<file path="src/rtl/shift_reg_universal_if.sv">
// Bus bundle for the universal shift register: control, parallel and serial
// inputs toward the register, plus its true/complemented and serial outputs.
interface shift_reg_universal_if #(
  parameter int WIDTH = 8
);
  logic             i_en;
  logic [2:0]       i_mode;
  logic [WIDTH-1:0] i_d;
  logic             i_ser_l;
  logic             i_ser_r;
  logic [WIDTH-1:0] o_q;
  logic [WIDTH-1:0] o_q_not;
  logic             o_ser_l;
  logic             o_ser_r;
  logic             o_zero;

  modport master (
    output i_en, i_mode, i_d, i_ser_l, i_ser_r,
    input  o_q, o_q_not, o_ser_l, o_ser_r, o_zero
  );

  modport slave (
    input  i_en, i_mode, i_d, i_ser_l, i_ser_r,
    output o_q, o_q_not, o_ser_l, o_ser_r, o_zero
  );
endinterface

</file>
<file path="src/rtl/shift_reg_universal.sv">
// WIDTH-bit enable-gated universal register: hold, load, shift, rotate,
// invert and clear, with registered complement and serial shift-out bits.
module shift_reg_universal #(
  parameter int               WIDTH       = 8,
  parameter logic [WIDTH-1:0] RESET_VALUE = '0
) (
  input  logic                  i_clk,
  input  logic                  i_rst,
  shift_reg_universal_if.slave  bus
);

  typedef enum logic [2:0] {
    MODE_HOLD = 3'd0,
    MODE_LOAD = 3'd1,
    MODE_SHL  = 3'd2,
    MODE_SHR  = 3'd3,
    MODE_ROL  = 3'd4,
    MODE_ROR  = 3'd5,
    MODE_INV  = 3'd6,
    MODE_CLR  = 3'd7
  } mode_e;

  mode_e            mode;
  logic [WIDTH-1:0] q_r;
  logic [WIDTH-1:0] q_not_r;
  logic             ser_l_r;
  logic             ser_r_r;
  logic [WIDTH-1:0] q_next;
  logic             ser_l_next;
  logic             ser_r_next;

  assign mode = mode_e'(bus.i_mode);

  always_comb begin
    q_next     = q_r;
    ser_l_next = ser_l_r;
    ser_r_next = ser_r_r;
    if (bus.i_en) begin
      case (mode)
        MODE_HOLD: q_next = q_r;
        MODE_LOAD: q_next = bus.i_d;
        MODE_SHL: begin
          q_next     = {q_r[WIDTH-2:0], bus.i_ser_l};
          ser_l_next = q_r[WIDTH-1];
        end
        MODE_SHR: begin
          q_next     = {bus.i_ser_r, q_r[WIDTH-1:1]};
          ser_r_next = q_r[0];
        end
        MODE_ROL:  q_next = {q_r[WIDTH-2:0], q_r[WIDTH-1]};
        MODE_ROR:  q_next = {q_r[0], q_r[WIDTH-1:1]};
        MODE_INV:  q_next = ~q_r;
        MODE_CLR:  q_next = '0;
        default:   q_next = q_r;
      endcase
    end
  end

  // Complement is its own flop bank so o_q_not never sees a combinational
  // inverter delay after the clock.
  always_ff @(posedge i_clk) begin
    if (i_rst) begin
      q_r     <= RESET_VALUE;
      q_not_r <= ~RESET_VALUE;
      ser_l_r <= 1'b0;
      ser_r_r <= 1'b0;
    end else begin
      q_r     <= q_next;
      q_not_r <= ~q_next;
      ser_l_r <= ser_l_next;
      ser_r_r <= ser_r_next;
    end
  end

  assign bus.o_q     = q_r;
  assign bus.o_q_not = q_not_r;
  assign bus.o_ser_l = ser_l_r;
  assign bus.o_ser_r = ser_r_r;
  assign bus.o_zero  = (q_r == '0);

endmodule

</file>
<file path="src/flat_wrapper.sv">
// flat-port wrapper written by rule: the top's interface ports become plain ports
module shift_reg_universal_flat 
#(
  parameter int               WIDTH       = 8,
  parameter logic [WIDTH-1:0] RESET_VALUE = '0
)
  (i_clk, i_rst, bus_i_en, bus_i_mode, bus_i_d, bus_i_ser_l, bus_i_ser_r, bus_o_q, bus_o_q_not, bus_o_ser_l, bus_o_ser_r, bus_o_zero);
  shift_reg_universal_if #(.WIDTH(WIDTH)) bus_i ();
  input  logic i_clk;
  input  logic i_rst;
  input wire logic [$bits(bus_i.i_en)-1:0] bus_i_en;
  input wire logic [$bits(bus_i.i_mode)-1:0] bus_i_mode;
  input wire logic [$bits(bus_i.i_d)-1:0] bus_i_d;
  input wire logic [$bits(bus_i.i_ser_l)-1:0] bus_i_ser_l;
  input wire logic [$bits(bus_i.i_ser_r)-1:0] bus_i_ser_r;
  output wire logic [$bits(bus_i.o_q)-1:0] bus_o_q;
  output wire logic [$bits(bus_i.o_q_not)-1:0] bus_o_q_not;
  output wire logic [$bits(bus_i.o_ser_l)-1:0] bus_o_ser_l;
  output wire logic [$bits(bus_i.o_ser_r)-1:0] bus_o_ser_r;
  output wire logic [$bits(bus_i.o_zero)-1:0] bus_o_zero;
  assign bus_i.i_en = bus_i_en;
  assign bus_i.i_mode = bus_i_mode;
  assign bus_i.i_d = bus_i_d;
  assign bus_i.i_ser_l = bus_i_ser_l;
  assign bus_i.i_ser_r = bus_i_ser_r;
  assign bus_o_q = bus_i.o_q;
  assign bus_o_q_not = bus_i.o_q_not;
  assign bus_o_ser_l = bus_i.o_ser_l;
  assign bus_o_ser_r = bus_i.o_ser_r;
  assign bus_o_zero = bus_i.o_zero;
  shift_reg_universal #(.WIDTH(WIDTH), .RESET_VALUE(RESET_VALUE)) u_core (.i_clk(i_clk), .i_rst(i_rst), .bus(bus_i));
endmodule
</file>
<file path="config.mk">
export PLATFORM = ihp-sg13g2
export DESIGN_NAME = shift_reg_universal_flat
export DESIGN_NICKNAME = d
export VERILOG_FILES = /design/src/rtl/shift_reg_universal_if.sv /design/src/rtl/shift_reg_universal.sv /design/src/flat_wrapper.sv
export SDC_FILE = /design/constraint.sdc
export NUM_CORES = 1
export LEC_CHECK = 0
export BUFFER_PORTS_ARGS = -buffer_cell sg13g2_buf_2
export CAP_MARGIN = 20
export CELL_PAD_IN_SITES_DETAIL_PLACEMENT = 2
export CELL_PAD_IN_SITES_GLOBAL_PLACEMENT = 2
export CORE_UTILIZATION = 37
export CTS_CLUSTER_DIAMETER = 30
export DETAILED_ROUTE_END_ITERATION = 7
export PLACE_DENSITY_LB_ADDON = 0.08
export RECOVER_POWER = 100
export SLEW_MARGIN = 20
export SYNTH_ARGS = -nofsm -noshare
export SYNTH_HDL_FRONTEND = slang
export SYNTH_SLANG_ARGS = --single-unit
</file>
<file path="constraint.sdc">
create_clock -name i_clk -period 2.65 [get_ports i_clk]
set_input_delay 0.53 -clock i_clk [delete_from_list [all_inputs] [get_ports i_clk]]
set_output_delay 0.53 -clock i_clk [all_outputs]
set_load 0.02 [all_outputs]
</file>
==> metrics list, run 1 <==
- The run finished with clean final reports.
* Routed wire length per instance: ~26 µm
* Transition time at the pin with the least slew margin: about 280 ps
- Dividing total power by cell area gives a power density of 237 nW/µm².
* Horiz. Die Dim: between 100 and 150 µm
* Worst setup path class: primary input to flop
- Total routed wirelength: around 5200 µm
- Together, buffers and inverters on the worst path number 2.
- Vias in the first global route: ~1300
* Hpwl dp: around 4200 µm
- Post-cts hold buffer count: 0
- Summing all non-filler instances in the final layout gives an area of 2610 µm².
* Distinct cells, synth: 28
- The synthesized netlist devotes roughly 26% of its cell area to simple gates.
* YS warnings: 1
* Category of cells accounting for the largest share of critical-path delay: XOR/XNOR gates
- Well-tap cell count: 0
* Post-cts resize count: 0
* Pins over their fanout limit: 0
- Count leader, synth: sg13g2_dfrbpq_1
- Per-instance average area after synthesis: between 15 and 20 µm²
* Total of endpoints with negative setup slack in the final report: 0
- Worst reg2reg path startpoint: u_core.bus.o_q[4]$_SDFF_PP0_
- At the end of the flow the core is filled with cells to around 45%.
- Top achievable clock speed: 0.659 GHz
- FF-to-FF End: u_core.bus.o_q_not[3]$_SDFF_PP1_
* #FFs+latches synth: 18
- Total global routing overflow: 0
- The critical path starts at bus_i_mode[2].
- H-Tree Level Count: 2
- Library cell occupying the most area in the post-synthesis netlist: sg13g2_dfrbpq_1
- Sequence of cells on the critical path: buf_1, buf_1, xor2_1, a221oi_1, nor4_1, a21o_1
- For this block, wires on Metal2 add up to 3000 µm.
- Worst-case register-to-register setup slack: approximately 1700 ps
- For this configuration, the core starts out at a cell density of around two fifths.
- In the post-route analysis, the smallest setup slack over all paths is around 1100 ps.
* Startpoint type of the worst setup path: primary input
- TritonCTS built the clock tree.
- Summing all placed instances gives a cell area of ~2600 µm².
* Critical-path cell with the highest stage delay: sg13g2_xor2_1
- FP Rows: 20
- The worst-case IR drop observed on VDD is between 1 and 1.5 mV.
- Yosys top cell area share: about two fifths
- Share of layout cells above drive strength 1: 8.50%
- Post-synthesis instance area: 2210 µm²
* Metal4 WL: 41 µm
- Before antenna repair, the detailed router went through 4 iterations.
- Vertical die dimension: roughly 110 µm
* Global-route usage over all layers: between 6 and 7%
* Unrepaired setup endpoints after global routing: false
- Setup clock skew after layout: about 3.4 ps
- STA classifies the critical path endpoint as a flop.
- Logic depth of the worst path, buffers included: 6
- Remaining design rule violation count: 0
- Number of maximum-capacitance constraint violations: 0
- At the worst endpoint, the arrival time is around 1600 ps.
* Final min period: between 1500 and 2000 ps
- Antenna fix cells: 0
* Residual antenna-violating net count after detailed routing: 0
* Number of antenna violations at the first check in global routing: 0
* Most numerous cell on the critical path: sg13g2_buf_1
- In this run the count of I/O pins placed on the die edge is 35.
- Data on the critical path is required at its endpoint by about 2700 ps.
- Routed via count: approximately 1200
- Delay of the slowest cell on the worst path: around 300 ps
- By area the synthesized netlist is led by sg13g2_dfrbpq_1 (40%), sg13g2_mux2_1 (8.2%), sg13g2_a21oi_1 (4.1%), sg13g2_nor2b_1 (4.1%), sg13g2_a21o_1 (4.0%).
- The total count of max-transition violations in the final report is 0.
- Number of fill cells: between 400 and 500
* Final weighted congestion of routability-driven global placement: about 0.47
- Iter 0 DRT Violations: just under 70
* Sequential-to-total area share from yosys stat: 39.9%
- CTS Sinks: 18
- Worst Reg2Reg Path Length in Cells: 4
- Leak pwr: slightly above 200 nW
- During placement, the flow inserted port buffers numbering 34.
* Parity-gate share of the synthesized area counting xor and xnor cells: 0.657%
- Top cells by count, synth: sg13g2_dfrbpq_1 (18), sg13g2_a21oi_1 (10), sg13g2_mux2_1 (10), sg13g2_nor2b_1 (10)
- Clock slew at reported path FFs: 40 ps
- The worst hold path passes through 2 cells.
- In the synthesized netlist, the number of instances is 140.
- Buffers added to address setup during post-CTS repair amount to 0.
* Post-route worst hold slack: around 390 ps
- Mux cell area share after synthesis: approximately 8.2%
* Routed length on Metal3: 2180 µm
* Endpoint with the worst hold slack: u_core.bus.o_ser_l$_SDFFE_PP0P_
- The multi-input combinational cells in the finished layout cover a total of approximately 1100 µm².
- The die covers 12600 µm².
* Wire length of the first global-routing pass: around 8400 µm
- Largest fanout of any net on the critical path: 7
- Worst slew margin relative to its limit: approximately nine tenths
- In the finished design, the share of the clock period the worst path needs comes to 57.3%.
- Hold Crit Class: flop to flop
- Before CTS, the worst setup slack after placement is 1020 ps.
- The final number of hold-violating endpoints came to 0.
- Clock latency on the worst-skew pair: roughly 190 ps
* Synthesis-to-finish area growth: 18.0%
* Area of the core: 5810 µm²
* Post-synth top flop: sg13g2_dfrbpq_1
- Hold path startpoint: u_core.bus.o_ser_l$_SDFFE_PP0P_
- Sum Neg Setup Slack: 0 ps
- Combinational family with the most area after synthesis: simple AND/OR/NAND/NOR gates
- Across the whole layout, storage elements account for roughly 880 µm².
- Nets: about 220
- The clock passes through at most 2 buffers.
- Largest net degree at the start of global routing: 9
* Number of CTS-inserted buffers: 5
- Ratio of routed vias to standard cells: between 5 and 6
- Root Buffer: sg13g2_buf_4
* Compound-gate portion of the synthesized area: 16.8%
per-stage QoR:
stage,std cells,power (W)
after global routing,200,0.000648
after CTS,200,0.000628
after floorplan,157,0.000455
after global placement,193,0.000486
after detailed placement,193,0.000489
final,200,0.000617
state kept, by name, indices dropped and copies added (netlist names):
register and flops:
u_core.bus.o_q_not 8, u_core.bus.o_q 8, u_core.bus.o_ser_r 1, u_core.bus.o_ser_l 1
how the worst max path moves through the flow:
stage / end / slack, ps
2_1_floorplan: u_core.bus.o_q_not[2]$_SDFF_PP1_ / 1380
3_3_place_gp: u_core.bus.o_q[7]$_SDFF_PP0_ / 1070
3_5_place_dp: u_core.bus.o_q[7]$_SDFF_PP0_ / 1020
4_1_cts: bus_o_zero / 1210
5_1_grt: u_core.bus.o_q[7]$_SDFF_PP0_ / 1040
6_report: u_core.bus.o_q[7]$_SDFF_PP0_ / 1130
where the power goes:
group	internal [W]	switching (W)
Clock	0.0000715	0.0000654
Combinational	0.0000399	0.0000574
Sequential	0.000372	0.0000105
cells by family after synthesis:
family	Yosys count
buffers and inverters	15
AO/OA/AOI/OAI	34
multiplexers	10
AND/OR/NAND/NOR	61
other	1
flip-flops	18
XOR/XNOR	1
tightest hold or removal path, delay by kind of cell (launching register included):
kind	cells	cell delay, ps
DFF	1	180
muxes	1	110
and+or+nand+nor	1	70
layout make-up:
type / count / share of cell area [%]
multi-input cells: 106 / 43.3
flip-flops and latches: 18 / 33.8
repair buffers: 45 / 13.4
tie cells: 18 / 5.01
clock buffers: 5 / 2.79
inverters: 6 / 1.25
clock inverters: 2 / 0.418
cell usage in the layout, fill, tap and decap left out, types with 6 or more instances in the layout:
master           Yosys  layout
sg13g2_and2_1        9       9
sg13g2_buf_1         3      33
sg13g2_buf_2         2      12
sg13g2_nor2b_1      10      10
sg13g2_tiehi         1      18
sg13g2_nor2_1        9       9
sg13g2_mux2_1       10      10
sg13g2_o21ai_1       7       7
sg13g2_inv_1         6       8
sg13g2_nand3_1       8       8
sg13g2_nand2_1       6       6
sg13g2_a21oi_1      10      10
sg13g2_a21o_1        7       7
sg13g2_dfrbpq_1     18      18
per-layer routing:
layer   vias to the layer above  global-route usage [%]  part of all wire, %
Metal1                      619                       -                    -
Metal2                      535                    16.0                   57
Metal3                       12                    9.13                   42
Metal4                        0                       0                 0.79
Metal5                        -                       0                    0
Note: power is estimated with default switching activity, not from simulation.
==> run 2: changes to the inputs <==
- CORE_UTILIZATION: 37 -> 31
- clock period: 2.65 -> 1.3 ns (I/O delays scaled with it)
==> metrics list, run 2 (synthesis results as in run 1) <==
- Detailed placement finished with a half-perimeter wire length of about 4500 µm.
* Vertical die dimension: between 100 and 150 µm
- For the final routed database, the setup TNS stands at 0 ps.
- Wire length of the first global-routing pass: between 8000 and 9000 µm
- Total routed wirelength: 5440 µm
- Total global routing overflow: 0
* Top achievable clock speed: between 0.8 and 0.9 GHz
* Floorplan die area: 14300 µm²
- Relative to the synthesized area, the layout overhead comes to 20.8%.
- The initial antenna violation count is 0.
- For this run, design rule violations remaining after detail routing come to 0.
- Category of cells accounting for the largest share of critical-path delay: buffers and inverters
- Hold Crit Class: primary input to flop
- Startpoint type of the worst setup path: primary input
* Maximum buffer depth of the clock tree: 2
- Post-cts resize count: 0
* Sequence of cells on the critical path: buf_1, buf_1, buf_1, a21oi_1, a221oi_1, a21o_1
- The sequential cells in the finished layout cover a total of between 800 and 900 µm².
- Max-slew violation count: 0
- Data on the critical path arrives at its endpoint at roughly 1200 ps.
- Most numerous cell on the critical path: sg13g2_buf_1
- The tree built by TritonCTS fans out to 18 sinks.
* Clock latency on the worst-skew pair: 190 ps
- Critical-path cell with the highest stage delay: sg13g2_buf_1
* Routed via count: 1171
- For hold timing, the worst endpoint is u_core.bus.o_q_not[7]$_SDFF_PP1_.
- At the end of routability-driven placement, the weighted congestion stood at 0.467.
- Dividing total power by cell area gives a power density of between 400 and 500 nW/µm².
- Hold path startpoint: i_rst
- The library cells used most frequently in the layout, excluding fill and tap cells, are sg13g2_buf_1 (37), sg13g2_dfrbpq_1 (18), sg13g2_tiehi (18).
- Measured along the x axis, the die boundary spans around 120 µm.
* Largest fanout of any net on the critical path: 8
- The number of global-route vias before repair was around 1300.
- For the worst flop-to-flop path, the logic depth is 4.
- In this run the number of H-tree levels came out at 2.
- Global routing used approximately 5.4% of the available tracks across all layers.
- For this block, the initial DRC count from the detailed router was 55.
* TritonRoute pass-1 iters: 4
* Clock slew at reported path FFs: around 40 ps
- Data on the critical path is required at its endpoint by about 1400 ps.
* I/O Pins: 35
- Non-filler instance count after layout: a little over 200
- Ratio of routed vias to standard cells: 5.68
- The region available for standard cell placement spans about 6700 µm².
- Worst setup path class: primary input to flop
* Unrepaired setup endpoints after global routing: false
* Final min period: between 1000 and 1500 ps
* Delay of the slowest cell on the worst path: between 150 and 200 ps
* Leak pwr: ~250 nW
* Pins over their fanout limit: 0
* Number of fill cells: 490
- In this run the critical register-to-register path is captured at u_core.bus.o_q_not[2]$_SDFF_PP1_.
- TritonCTS built the clock tree.
- The worst register-to-register path has a setup slack of ~320 ps.
- Number of instances in the placed design: about 200
* Root Buffer: sg13g2_buf_4
- Portion of the clock cycle consumed by the worst path in the final layout: about nine tenths
- In this run the critical register-to-register path is launched from u_core.bus.o_q[3]$_SDFF_PP0_.
* Hold Path Cell Cnt: 3
- In this run, post-CTS hold repair placed 0 buffers.
- Entering global routing, the biggest net connects 9 pins.
- Category of the worst setup path capture point: flop
* Share of layout cells above drive strength 1: a little under a tenth
- In this run the worst setup path begins at bus_i_mode[1].
- Together, buffers and inverters on the worst path number 3.
* Antenna fix cells: 0
- After detailed routing, the average wire length per cell comes to 26.4 µm.
- The initialized floorplan defines 21 standard-cell rows.
* Most common cell after layout, fill and taps aside: sg13g2_buf_1
* Total of endpoints with negative setup slack in the final report: 0
- Setup clock skew after layout: 4.06 ps
- Input/output buffers: 34
- Number of CTS-inserted buffers: 5
- Number of maximum-capacitance constraint violations: 0
- The flow ran to the end, and the final reports show no timing, DRC or antenna violations.
- Worst slew margin relative to its limit: 91.4%
- The final number of hold-violating endpoints is 0.
- The multi-input combinational cells in the finished layout cover a total of between 1000 and 1500 µm².
- IR analysis of the VDD net gives a maximum drop of about 2.6 mV.
- The final layout contains around 220 nets.
- The initial utilization of the core area, before any placement, comes to 33.1%.
* Well-tap cell count: 0
- Transition time at the pin with the least slew margin: between 200 and 250 ps
- Residual antenna-violating net count after detailed routing: 0
- After clock tree synthesis, the setup repair step added 0 buffers.
## run 2: cell types whose count changed in the layout (fill, tap and decap cells not counted)
cell          change
sg13g2_buf_1      +4
sg13g2_buf_2      +1
sg13g2_buf_8      +1
## run 2: cell type report
class | instances | share of cell area (%)
multi-input cells | 106 | 42.3
tie cells | 18 | 4.90
repair buffers | 51 | 15.4
inverters | 6 | 1.22
clock buffers | 5 | 2.72
flip-flops and latches | 18 | 33.1
clock inverters | 2 | 0.408
## run 2: power by group
part           switching (W)  internal (W)  total [W]
sequential         0.0000205      0.000759   0.000779
clock               0.000139      0.000146   0.000285
combinational       0.000120     0.0000871   0.000207
## run 2: worst max-delay path by stage
stage                                       end  slack (ps)  cells after the start
5_1_grt        u_core.bus.o_q_not[2]$_SDFF_PP1_          50                      6
4_1_cts                              bus_o_zero         160                      3
2_1_floorplan  u_core.bus.o_q_not[2]$_SDFF_PP1_         300                      5
3_3_place_gp       u_core.bus.o_q[4]$_SDFF_PP0_         140                      6
6_report       u_core.bus.o_q_not[2]$_SDFF_PP1_         150                      6
3_5_place_dp       u_core.bus.o_q[5]$_SDFF_PP0_          70                      7
## run 2: metrics by stage
stage | area [µm²] | util (%) | total power [W] | setup slack, ps | hold slack, ps
floorplan | 2330 | - | 0.000927 | 295 | 380
detailed placement | 2640 | 39.5 | 0.00101 | 70.2 | 387
CTS | 2720 | 40.8 | 0.00130 | 163 | 298
finish | 2670 | 40.0 | 0.00127 | 153 | 313
global route | 2670 | 40.0 | 0.00134 | 48.7 | 317
global placement | 2640 | 39.5 | 0.00100 | 144 | 378
## run 2: metal layers
metal	wire (µm)	GRT usage, %	vias to the layer above
Metal1	-	-	627
Metal2	3040	13.8	534
Metal3	2350	8.56	10
Metal4	44	0	0
Metal5	0	0	-
## run 2: worst reg2reg max path, delay by kind of cell, from the launching register on
family	cells	stage delay [ps]
flip-flops	1	250
multiplexers	2	280
AO/OA/AOI/OAI	2	350
==> run 3: changes to the inputs <==
- CORE_UTILIZATION: 31 -> 34
- clock period: 1.3 -> 1.1 ns (I/O delays scaled with it)
==> metrics list, run 3 (synthesis results as in run 1) <==
- Most common cell after layout, fill and taps aside: sg13g2_buf_1
* Root Buffer: sg13g2_buf_4
* Number of antenna violations at the first check in global routing: 0
- Critical-path cell with the highest stage delay: sg13g2_dfrbpq_1
* Area of the core: around 6000 µm²
* Iter 0 DRT Violations: between 60 and 70
- Largest fanout of any net on the critical path: 7
- The total count of max-transition violations in the final report came to 0.
- Residual antenna-violating net count after detailed routing: 0
* Endpoint with the worst hold slack: u_core.bus.o_q_not[7]$_SDFF_PP1_
- Portion of the clock cycle consumed by the worst path in the final layout: 95.0%
* Final hold violation count: 0
* Antenna fix cells: 0
- Util after Layout: 45.7%
- Worst-case register-to-register setup slack: roughly 190 ps
- Clock tree synthesis found a total of 18 sinks.
* Largest net degree at the start of global routing: 9
* TritonRoute pass-1 iters: 4
- Clock tree from TritonCTS: built
- Unrepaired setup endpoints after global routing: false
- Vertical die dimension: 116 µm
- Nets: 225
- The worst hold path belongs to the class primary input to flop.
- The count of cells in the finished layout, fillers not included, comes to between 200 and 250.
- The number of cells on the worst reg-to-reg path is 4.
- Routed via count: around 1200
- The startpoint identified for the worst hold timing path is i_rst.
* Post-cts hold buffer count: 0
- Clock slew at reported path FFs: roughly 40 ps
* Critical path buffers and inverters: 1
- 35 I/O pins were placed.
* Worst reg2reg path startpoint: u_core.bus.o_q[3]$_SDFF_PP0_
* Hpwl dp: roughly 4400 µm
* Metal4 WL: slightly above 40 µm
* Total of endpoints with negative setup slack in the final report: 0
- Clock latency on the worst-skew pair: roughly 190 ps
- Delay of the slowest cell on the worst path: between 200 and 300 ps
* Category of the worst setup path capture point: output pin
- For the worst setup path, the data arrival time is 830 ps.
- From synthesis to final layout, the design area changed by 25.3%.
- Across the VDD grid, the largest voltage drop is between 2 and 3 mV.
- Global-route usage over all layers: under 10%
* Required time reported for the critical path endpoint: between 800 and 900 ps
* Maximum buffer depth of the clock tree: 2
- Leak pwr: 208 nW
* Most used cells in the layout excluding fill and tap cells: sg13g2_buf_1 (30), sg13g2_buf_2 (21), sg13g2_tiehi (18)
* Post-route worst hold slack: ~270 ps
- Total global routing overflow: 0
- Top achievable clock speed: 0.956 GHz
* Result of the run: finished clean
- After detailed routing, the number of remaining DRC violations is 0.
- Initial cell density of the core: around 36%
- Grouping stages by cell kind, the critical path spends the most delay in simple AND/OR/NAND/NOR gates.
- Routed length on Metal3: 2240 µm
- Number of buffers added for setup after CTS: 0
- The H-tree was split into 2 levels.
- FF-to-FF End: u_core.bus.o_q_not[2]$_SDFF_PP1_
- Transition time at the pin with the least slew margin: 206 ps
* Ratio of routed vias to standard cells: about 5.6
- After detailed routing, the average wire length per cell comes to ~26 µm.
- The design received a total of 0 well taps at floorplan.
- Final min period: ~1000 ps
- Cells with a size suffix above 1 make up between 10% and 20% of the layout.
- The floorplan step defined a die boundary enclosing between 10000 and 15000 µm².
* Worst slew margin relative to its limit: 91.8%
- Along the worst hold path, the cell count comes to 3.
- Final weighted congestion of routability-driven global placement: approximately 0.47
* Pins over their fanout limit: 0
- Vias in the first global route: around 1300
- Walking the worst path, the cells encountered are nor4_1, and2_1, buf_2.
* FP Rows: 20
- For this design the ratio of total power to cell area is approximately 550 nW/µm².
* Metal2 Routed Length: around 3200 µm
- Wire length of the first global-routing pass: 8450 µm
* Worst setup path class: flop to output pin
- Total routed wirelength: 5450 µm
- Number of instances in the placed design: about 200
* Setup clock skew after layout: approximately 6.3 ps
- The tool flagged a number of max-cap violations equal to 0.
- In this run the horizontal extent of the chip is about 120 µm.
* Input/output buffers: 34
- The worst setup path is launched from a flop.
- Number of CTS-inserted buffers: 5
[run 3: worst max path at each step]
stage	slack (ps)	end	cells past startpoint	startpoint
floorplan	140	u_core.bus.o_q_not[2]$_SDFF_PP1_	5	bus_i_mode[2]
global placement	20	u_core.bus.o_q[1]$_SDFF_PP0_	7	bus_i_mode[1]
detailed placement	-40	u_core.bus.o_q[1]$_SDFF_PP0_	7	bus_i_mode[1]
CTS	20	bus_o_zero	3	u_core.bus.o_q[7]$_SDFF_PP0_
global route	6	u_core.bus.o_q[1]$_SDFF_PP0_	7	bus_i_mode[1]
finish	50	bus_o_zero	3	u_core.bus.o_q[6]$_SDFF_PP0_
[run 3: area by class of cell]
| cell class | count | area, µm² |
|---|---|---|
| fillers | 439 | 3290 |
| tie cells | 18 | 131 |
| repair buffers | 54 | 479 |
| multi-input cells | 106 | 1150 |
| clock inverters | 2 | 10.9 |
| flip-flops and latches | 18 | 891 |
| inverters | 6 | 32.7 |
| clock buffers | 5 | 72.6 |
[run 3: per-layer routing]
metal	part of all wire, %	global-route usage (%)
Metal2	58	15.6
Metal5	0	0
Metal4	0.75	0
Metal3	41	8.28
[run 3: power by group]
group	switching, W	internal [W]
registers	0.0000254	0.000900
logic	0.000144	0.000116
clock network	0.000163	0.000173
total	0.000333	0.00119
[run 3: worst min-delay path: cells and delay by family]
| family | cells | cell delay, ps |
|---|---|---|
| compound gates | 1 | 40 |
| buf+inv | 1 | 80 |
| simple gates | 1 | 50 |
[run 3: what timing repair did]
item                       CTS  global route
gates resized for setup      1             5
setup endpoints to repair    1             1
hold endpoints to repair     0             0
[run 3: stage by stage]
step	power [W]	cell area [µm²]	setup WS, ps	TNS, ps
floorplan	0.00110	2330	135	0
global placement	0.00119	2700	15.0	0
detailed placement	0.00120	2700	-36.6	-53.2
CTS	0.00155	2790	23.0	0
global route	0.00160	2770	6.41	0
finish	0.00152	2770	54.5	0
